--- config.mk ---
export PLATFORM = ihp-sg13g2
export DESIGN_NAME = universal_register_n
export DESIGN_NICKNAME = d
export VERILOG_FILES = /design/src/rtl/universal_register_n.sv
export SDC_FILE = /design/constraint.sdc
export NUM_CORES = 1
export LEC_CHECK = 0
export ABC_AREA = 1
export BUFFER_PORTS_ARGS = -buffer_cell sg13g2_buf_2
export CAP_MARGIN = 10
export CORE_AREA = 20 20 83 86
export CTS_CLUSTER_DIAMETER = 30
export DETAILED_ROUTE_END_ITERATION = 6
export DIE_AREA = 0 0 103 106
export PLACE_DENSITY = 0.5
export SETUP_SLACK_MARGIN = 0.05
export SLEW_MARGIN = 20
export SYNTH_ARGS = -nofsm -noshare
export SYNTH_HDL_FRONTEND = slang
export SYNTH_SLANG_ARGS = --single-unit
--- constraint.sdc ---
create_clock -name input_clock1_1 -period 2.25 [get_ports input_clock1_1]
set_input_delay 0.3375 -clock input_clock1_1 [delete_from_list [all_inputs] [get_ports input_clock1_1]]
set_output_delay 0.3375 -clock input_clock1_1 [all_outputs]
set_load 0.01 [all_outputs]
--- src/rtl/universal_register_n.sv ---
// WIDTH-bit register with hold, load, shift, rotate and up/down count modes.
// Provides complementary and serial-tap outputs plus a registered terminal-count pulse.
module universal_register_n #(
   parameter int          WIDTH       = 4,
   parameter logic [31:0] RESET_VALUE = 32'h0
) (
   input  logic             input_clock1_1,
   input  logic             input_reset1_2,
   input  logic             input_enable_3,
   input  logic [2:0]       input_mode_4,
   input  logic [WIDTH-1:0] input_data_5,
   input  logic             input_serial_in_6,
   output logic [WIDTH-1:0] output_q_7,
   output logic [WIDTH-1:0] output_qn_8,
   output logic             output_msb_9,
   output logic             output_lsb_10,
   output logic             output_tc_11
);

   if (WIDTH < 2 || WIDTH > 32) begin : g_width_check
      $error("universal_register_n: WIDTH must be in 2..32");
   end

   typedef enum logic [2:0] {
      MODE_HOLD  = 3'b000,
      MODE_LOAD  = 3'b001,
      MODE_SHL   = 3'b010,
      MODE_SHR   = 3'b011,
      MODE_ROL   = 3'b100,
      MODE_ROR   = 3'b101,
      MODE_UP    = 3'b110,
      MODE_DOWN  = 3'b111
   } mode_t;

   localparam logic [WIDTH-1:0] RST_Q    = RESET_VALUE[WIDTH-1:0];
   localparam logic [WIDTH-1:0] ALL_ONES = {WIDTH{1'b1}};

   // Initialisers give the reset state at power-up, before any reset edge.
   logic [WIDTH-1:0] q_p0  = RST_Q;
   logic             tc_p0 = 1'b0;

   logic [WIDTH-1:0] q_next;
   logic             wrap;
   mode_t            mode;

   assign mode = mode_t'(input_mode_4);

   always_comb begin
      q_next = q_p0;
      wrap   = 1'b0;
      case (mode)
         MODE_HOLD: q_next = q_p0;
         MODE_LOAD: q_next = input_data_5;
         MODE_SHL:  q_next = {q_p0[WIDTH-2:0], input_serial_in_6};
         MODE_SHR:  q_next = {input_serial_in_6, q_p0[WIDTH-1:1]};
         MODE_ROL:  q_next = {q_p0[WIDTH-2:0], q_p0[WIDTH-1]};
         MODE_ROR:  q_next = {q_p0[0], q_p0[WIDTH-1:1]};
         MODE_UP: begin
            q_next = q_p0 + 1'b1;
            wrap   = (q_p0 == ALL_ONES);
         end
         MODE_DOWN: begin
            q_next = q_p0 - 1'b1;
            wrap   = (q_p0 == '0);
         end
         default: q_next = q_p0;
      endcase
   end

   // Stage p0: Q register and terminal-count flop; reset > enable > mode.
   always_ff @(posedge input_clock1_1) begin
      if (input_reset1_2) begin
         q_p0  <= RST_Q;
         tc_p0 <= 1'b0;
      end else if (!input_enable_3) begin
         tc_p0 <= 1'b0;
      end else begin
         q_p0  <= q_next;
         tc_p0 <= wrap;
      end
   end

   assign output_q_7    = q_p0;
   assign output_qn_8   = ~q_p0;
   assign output_msb_9  = q_p0[WIDTH-1];
   assign output_lsb_10 = q_p0[0];
   assign output_tc_11  = tc_p0;

endmodule

# After elaboration in Yosys (flattened, before gate mapping)

Index checks and enable logic that the tools add are counted.

Bits in registers: 5
Output and inout bits: 11
Input port bits: 11
Logic and storage cells: 21

Equality and inequality tests: 8
Bitwise gates (word level): 3
Muxes and demuxes: 2
Add/sub/neg operators: 2
Reduce and logical (&&, ||, !) cells: 4

Operator list:

| operator                                         | count |
|---|---|
| one-hot mux 4 bit (7 select lines)               | 1 |
| == test 3 bit, second input constant             | 4 |
| == test 3 x 2 -> 1 bit, second input constant    | 2 |
| adder 4 x 1 -> 4 bit, second input constant      | 1 |
| == test 4 bit, second input constant             | 1 |
| logical NOT 4 bit                                | 1 |
| inverter 4 bit                                   | 1 |
| subtractor 4 x 1 -> 4 bit, second input constant | 1 |
| == test 3 x 1 -> 1 bit, second input constant    | 1 |
| logical NOT 3 bit                                | 1 |
| inverter 1 bit                                   | 2 |
| one-hot mux 1 bit (2 select lines)               | 1 |
| AND reduction 2 bit                              | 1 |
| OR reduction 2 bit                               | 1 |

# Longest topological paths before layout

Gate-level depths: netlist of the first run.

Word-level depth: 3
Depth in mapped cells: 10
Mapped depth without buffers: 10

# Worst setup path before layout of the first run

No wires, ideal clock.

Path type: input to register
From: input port input_mode_4[1]
To: register q_p0[3] (netlist: output_q_7[3])
Slack: 1163 ps
Data arrival time: 965 ps
Stages: 10
Data required time: 2128 ps
Setup time: 122 ps
Buffers on the path: 0
Path through: nand2_2 -> nor2_2 -> nor2_2 -> nor3_2 -> nand2_2 -> nand2_2 -> nand2_2 -> nand2_2 -> nand2_2 -> a21oi_2

Longest elaborated chain between the ends: 3
Elaborated cells between the ends (all ways): 11
Classes of those cells: eq/ne: 7; mux: 1; bitwise: 1; reduce/logical: 2

Ends and longest elaborated chain:

| item                                                                                       | RTL line | RTL |
|---|---|---|
| start: declaration                                                                         | 10       | `input logic [2:0] input_mode_4,` |
| parallel branches: the longest is 3 deep, another holds one-hot mux 4 bit (7 select lines) | n/a      |  |
| end signal: assignment                                                                     | 78       | `q_p0 <= q_next;` |
| end: declaration                                                                           | 39       | `logic [WIDTH-1:0] q_p0 = RST_Q;` |

Parallel ways; which one is timed is not known.
A chain may end at the register's enable or synchronous reset.

# Worst setup path after layout of the first run

From: input port input_mode_4[2]
To: register q_p0[3] (netlist: output_q_7[3])

Same word-level chain as after synthesis.

==> out/results.txt, run 1 <==
Seq cells post-synth = 5
Antenna diodes = 0
Clock Pin Slew Worst Setup and Hold Paths = 40 ps
Final WL = 2.18 mm
# fillers = 275
Max stage delay cell, worst path = nor2_2
Final Setup Violations = 0
Final setup TNS = 0 ps
Postcts setup bufs = 0
CP Cell Sequence = buf_2 > nand2_2 > nor2_2 > nor2_2 > nor3_2 > nand2_2 > nand2_2 > nand2_2 > nand2_2 > nand2_2 > a21oi_2
Die H = 106 um
Cell internal pwr = 0.186 mW
Final nets = 113
Static leakage = 166 nW
Seq/Total Area, Yosys = 0.274
Syn Inst Count = 74
Critical Path Fanout Max = 6
Worst clock skew = 0.543 ps
Grt ovf = 0
GRT Total Usage = 0.0297
Switching Share = 0.270
Initial core utilization = 0.237
Peak VDD IR = 268 uV
Max_cap viols = 0
Most frequent cell after synthesis = inv_1
CTS Hold Bufs = 0
Rows = 16
CTS tree = done
Largest net degree at the start of global routing = 9
FF/Latch Area = 245 um2
Slew Limit Fails = 0
P_sw = 0.0688 mW
WP data required = 2270 ps
Top post-synthesis cells by area = dfrbpq_1, o21ai_1, nand2_2, inv_1, a21oi_1
Hold Crit Class = in -> reg
Vias post-DR = 577
Cell Area, Synth = 894 um2
GP Congestion = 0.493
Tapcells = 0
Clk pwr share = 0.194
Critical path class = in -> reg
Post-synthesis cell type count = 22
Top-area cell type share of the netlist area = 0.274
Slew HR = 0.899
First-pass GRT wire length = 3.56 mm
Initial antenna violation count = 0
Slew @ Worst Pin = 253 ps
Number of global-route vias before repair = 578
Vias per cell = 5.71
Crit path DAT = 1150 ps
Largest area contributor in the netlist = dfrbpq_1
Drt first pass iters = 4
Period utilization = 0.502
Highest clock rate = 885 MHz
WL/cell = 21.6 um
Outcome = completed
Syn Area/Cell = 12.1 um2
Synth Flop Type = dfrbpq_1
Area growth syn-to-layout = 26.6%
Post-route DRC = 0
Yosys Warn Count = 1
WL Metal3 = 967 um
Post-route ant nets = 0
Routed wl Metal4 = 11 um
Worst path max stage delay = 130 ps
Hold Fails Final Rpt = 0
PwrDens = 225 nW/um2
Critical path startpoint category = input pin
Post-synth top cells = inv_1, o21ai_1, a21oi_1, nand2_1, nand2_2
Final min period = 1130 ps
Wl on Metal2 = 1.20 mm
Clock sinks = 5
Die footprint = 10900 um2
Io pins = 22
Resized cells post-CTS = 0
IO buf count = 21
Most used cell, CP = nand2_2
Comb power frac = 0.273
Total CTS buffers = 3
RSZ-0062 raised after global routing = false
Initial DRC count = 33
Crit end category = flop
Hpwl dp = 1.84 mm
Max-fanout violation count = 0
H-tree depth = 1
Share of cells above drive strength 1 = 0.337
Clk root buf = buf_2
Area of the multi-input gates = 573 um2
Die span in x = 103 um
Clock Tree Buf Depth = 2
Clock latency on the worst-skew pair = 140 ps
Core Util, Final = 0.300
Register share of total power = 0.533
Core area = 3770 um2
## cell usage in the layout (no fill, tap or decap), types with 3 or more instances in the layout
master,count
nand3b_1,3
dfrbpq_1,5
nor2_1,3
inv_1,11
a21oi_1,6
buf_2,24
a21o_1,3
o21ai_1,8
nand2_2,6
nand2_1,6
nand3_1,4
a221oi_1,3
tiehi,5
nor3_1,3
## routing by layer
metal | global-route usage | up-vias | part of all wire
Metal5 | 0 | - | 0
Metal4 | 0 | 0 | 0.0051
Metal3 | 0.0467 | 4 | 0.44
Metal2 | 0.0763 | 264 | 0.55
Metal1 | - | 309 | -
## final timing paths
check | from | to | slack (ps) | cells after the start
hold / removal | input_reset1_2 | output_tc_11 | 340 | 2
hold reg to reg | output_q_7[0] | output_q_7[0] | 410 | 2
setup / recovery | input_mode_4[2] | output_q_7[3] | 1120 | 11
setup reg to reg | output_q_7[1] | output_q_7[3] | 1270 | 8
## cell families (layout without fill, tap and decap cells)
| kind of cell | after synthesis | after routing | synth area share |
|---|---|---|---|
| XOR/XNOR | 2 | 2 | 0.0325 |
| other | 1 | 5 | 0.00811 |
| flip-flops | 5 | 5 | 0.274 |
| AO/OA/AOI/OAI | 21 | 21 | 0.249 |
| buffers and inverters | 12 | 35 | 0.0771 |
| AND/OR/NAND/NOR | 33 | 33 | 0.359 |
## power groups by stage
stage                     clock [mW]  sequential [mW]  combinational, mW
after CTS                     0.0511            0.136             0.0703
after global placement             0            0.138             0.0697
final                         0.0495            0.136             0.0695
after floorplan                    0            0.136             0.0436
after detailed placement           0            0.137             0.0700
after global routing          0.0548            0.137             0.0785
## per-stage QoR
stage | instances | power [mW] | hold WS, ps | setup WS, ps | area (um2)
global placement | 97 | 0.208 | 413 | 1000 | 1100
floorplan | 78 | 0.180 | 378 | 1160 | 924
finish | 101 | 0.255 | 340 | 1120 | 1130
CTS | 101 | 0.257 | 343 | 1120 | 1130
detailed placement | 97 | 0.207 | 406 | 973 | 1100
global route | 101 | 0.270 | 348 | 1030 | 1130
## area by class of cell
type                       instances  share of cell area
inverter                          10              0.0481
multi-input combinational         56               0.506
clock buffer                       3              0.0240
tie                                5              0.0321
timing repair buffer              21               0.168
sequential                         5               0.216
clock inverter                     1             0.00481
## critical path, delay by kind of cell
kind            cells  cell delay (ps)
simple gates        9              660
buf+inv             1               80
compound gates      1               60
## flip-flops by register name (all words and copies together) (netlist names)
signal,flops
output_tc_11,1
output_q_7,4
No activity file was read; power rests on OpenSTA's default activity.
==> inputs of run 2 (changes only) <==
--- a/config.mk
+++ b/config.mk
@@ -12,7 +12,7 @@
 export CTS_CLUSTER_DIAMETER = 30
 export DETAILED_ROUTE_END_ITERATION = 6
 export DIE_AREA = 0 0 103 106
-export PLACE_DENSITY = 0.5
+export PLACE_DENSITY = 0.52
 export SETUP_SLACK_MARGIN = 0.05
 export SLEW_MARGIN = 20
 export SYNTH_ARGS = -nofsm -noshare
==> constraint.sdc (replaced) <==
create_clock -name input_clock1_1 -period 0.9 [get_ports input_clock1_1]
set_input_delay 0.135 -clock input_clock1_1 [delete_from_list [all_inputs] [get_ports input_clock1_1]]
set_output_delay 0.135 -clock input_clock1_1 [all_outputs]
set_load 0.01 [all_outputs]
==> run 2 against run 1 <==
  * Die area is the same
  * Clock skew grew 0.96 ps
  * Worst setup slack lost 1100 ps
  * Via count grew 9.9%
  * Register-to-register slack lost 1200 ps
  * Final area grew 25%
  * Hold slack lost 200 ps
  * Combinational power grew to 3.3 times the previous value
  * Critical path depth shrank 7
  * Utilization grew 7.5 points
  * Critical endpoint is now output_tc_11
  * Highest routed layer unchanged
==> out/results.txt, run 2 (same netlist as run 1, synthesis figures left out) <==
Outcome = completed (unchanged)
Routed wl Metal4 = 38 um (was 11 um)
Post-route ant nets = 0 (unchanged)
GRT Total Usage = 0.0352 (was 0.0297)
Crit path DAT = 860 ps (was 1150 ps)
Total CTS buffers = 3 (unchanged)
Rows = 16 (unchanged)
Final setup TNS = 0 ps (unchanged)
Period utilization = 0.953
CTS tree = done (unchanged)
Grt ovf = 0 (unchanged)
Hold Crit Class = in -> reg (unchanged)
R2R Path End = output_tc_11 (was output_q_7[3])
Share of cells above drive strength 1 = 0.357 (was 0.337)
CP Cell Sequence = buf_2 > nor4_2 > o21ai_1 > nor4_2 (was buf_2 > nand2_2 > nor2_2 > nor2_2 > nor3_2 > nand2_2 > nand2_2 > nand2_2 > nand2_2 > nand2_2 > a21oi_2)
Final WL = 2.53 mm (was 2.18 mm)
CP Depth = 4 (was 11)
Hold Path Stages = 2 (unchanged)
RSZ-0062 raised after global routing = true (was false)
Die H = 106 um (unchanged)
Clock Pin Slew Worst Setup and Hold Paths = 40 ps (about the same)
Clock sinks = 5 (unchanged)
Max stage delay cell, worst path = dfrbpq_2 (was nor2_2)
Io pins = 22 (unchanged)
Max-fanout violation count = 0 (unchanged)
Buf+Inv Stages, Crit Path = 1 (unchanged)
Most used cell, CP = nor4_2 (was nand2_2)
WL Metal3 = 1.05 mm (was 967 um)
Hpwl dp = 2.07 mm (was 1.84 mm)
Die footprint = 10900 um2 (unchanged)
Hold Fails Final Rpt = 0 (unchanged)
Fin area = 1420 um2 (was 1130 um2)
Slew @ Worst Pin = 146 ps (was 253 ps)
GP Congestion = 0.514 (was 0.493)
Most common cell after layout, fill and taps aside = buf_2 (unchanged)
Largest net degree at the start of global routing = 7 (was 9)
Vias per cell = 5.03 (was 5.71)
Core Util, Final = 0.375 (was 0.300)
Most frequent cells in the layout = buf_2, buf_1, inv_1 (was buf_2, inv_1, o21ai_1)
Tapcells = 0 (unchanged)
Antenna diodes = 0 (unchanged)
Slew Limit Fails = 0 (unchanged)
Final Setup Violations = 0 (unchanged)
Clock latency on the worst-skew pair = 150 ps (was 140 ps)
R2R depth = 4 (was 8)
Slew HR = 0.942 (was 0.899)
Initial DRC count = 45 (was 33)
Wl on Metal2 = 1.45 mm (was 1.20 mm)
Area growth syn-to-layout = 58.4% (was 26.6%)
Clk root buf = buf_2 (unchanged)
First-pass GRT wire length = 4.18 mm (was 3.56 mm)
Delay-heaviest family, CP = simple AND/OR/NAND/NOR gates (unchanged)
Peak VDD IR = 1320 uV (was 268 uV)
Critical path class = reg -> reg (was in -> reg)
Placed cell areas = 1280 um2 (was 1100 um2)
Final min period = 858 ps
Final nets = 138 (was 113)
Number of global-route vias before repair = 681 (was 578)
Worst clock skew = 1.51 ps (was 0.543 ps)
Die span in x = 103 um (unchanged)
Crit end category = flop (unchanged)
CTS Hold Bufs = 0 (unchanged)
Worst R2R Start = output_q_7[1] (unchanged)
IO buf count = 21 (unchanged)
Hold_sp = input_reset1_2 (unchanged)
Initial core utilization = 0.237 (unchanged)
Initial antenna violation count = 0 (unchanged)
Worst path max stage delay = 210 ps (was 130 ps)
Core area = 3770 um2 (unchanged)
Max_cap viols = 0 (unchanged)
PwrDens = 490 nW/um2 (was 225 nW/um2)
R2R Setup Slk = 40 ps (was 1270 ps)
Clock Tree Buf Depth = 2 (unchanged)
Highest clock rate = 1170 MHz
Vias post-DR = 634 (was 577)
Post-route DRC = 0 (unchanged)
WL/cell = 20.1 um (was 21.6 um)
Drt first pass iters = 4 (unchanged)
Static leakage = 151 nW (was 166 nW)
Max reg flops = 4 (unchanged)
Critical Path Fanout Max = 6 (unchanged)
Critical path startpoint category = flop (was input pin)
H-tree depth = 1 (unchanged)
Worst hold endpoint = output_tc_11 (unchanged)
WP data required = 900 ps (was 2270 ps)
==> run 2: area by class of cell <==
| class | count | area [um2] |
|---|---|---|
| tie | 5 | 36.3 |
| timing repair buffer | 46 | 435 |
| sequential | 5 | 249 |
| clock buffer | 3 | 27.2 |
| fill | 265 | 2360 |
| clock inverter | 1 | 5.44 |
| inverter | 10 | 61.7 |
| multi-input combinational | 56 | 602 |
==> run 2: metrics by stage <==
step           setup slack, ps  power, mW  hold WS, ps  instances
2_1_floorplan             15.4      0.450          195         78
3_3_place_gp             -78.3      0.548          288        119
3_5_place_dp             -95.3      0.549          284        119
4_1_cts                   38.4      0.698          123        127
5_1_grt                  -17.4      0.736          133        126
6_report                  41.9      0.694          137        126
==> run 2: metal layers <==
| metal | track usage | vias up | part of all wire |
|---|---|---|---|
| Metal4 | 0 | 0 | 0.015 |
| Metal5 | 0 | - | 0 |
| Metal1 | - | 360 | - |
| Metal2 | 0.0961 | 266 | 0.57 |
| Metal3 | 0.0513 | 8 | 0.41 |
==> run 2: worst max-delay path by stage <==
stage                     from       endpoint  slack (ps)
4_1_cts          output_q_7[1]   output_tc_11          40
2_1_floorplan  input_mode_4[1]  output_q_7[3]          20
3_5_place_dp   input_mode_4[1]  output_q_7[3]        -100
5_1_grt          output_q_7[1]  output_q_7[3]         -20
6_report         output_q_7[1]   output_tc_11          40
3_3_place_gp   input_mode_4[1]  output_q_7[3]         -80
==> run 2: what timing repair did <==
action,in CTS,in global routing
pin swaps,5,5
endpoints found under the setup margin,4,5
setup buffers,4,0
gates resized for setup,7,2
==> run 2: power breakdown <==
| group | switching, mW | internal [mW] | total [mW] |
|---|---|---|---|
| Combinational | 0.120 | 0.112 | 0.232 |
| Sequential | 0.0133 | 0.322 | 0.335 |
| Clock | 0.0584 | 0.0687 | 0.127 |
| Total | 0.191 | 0.502 | 0.694 |
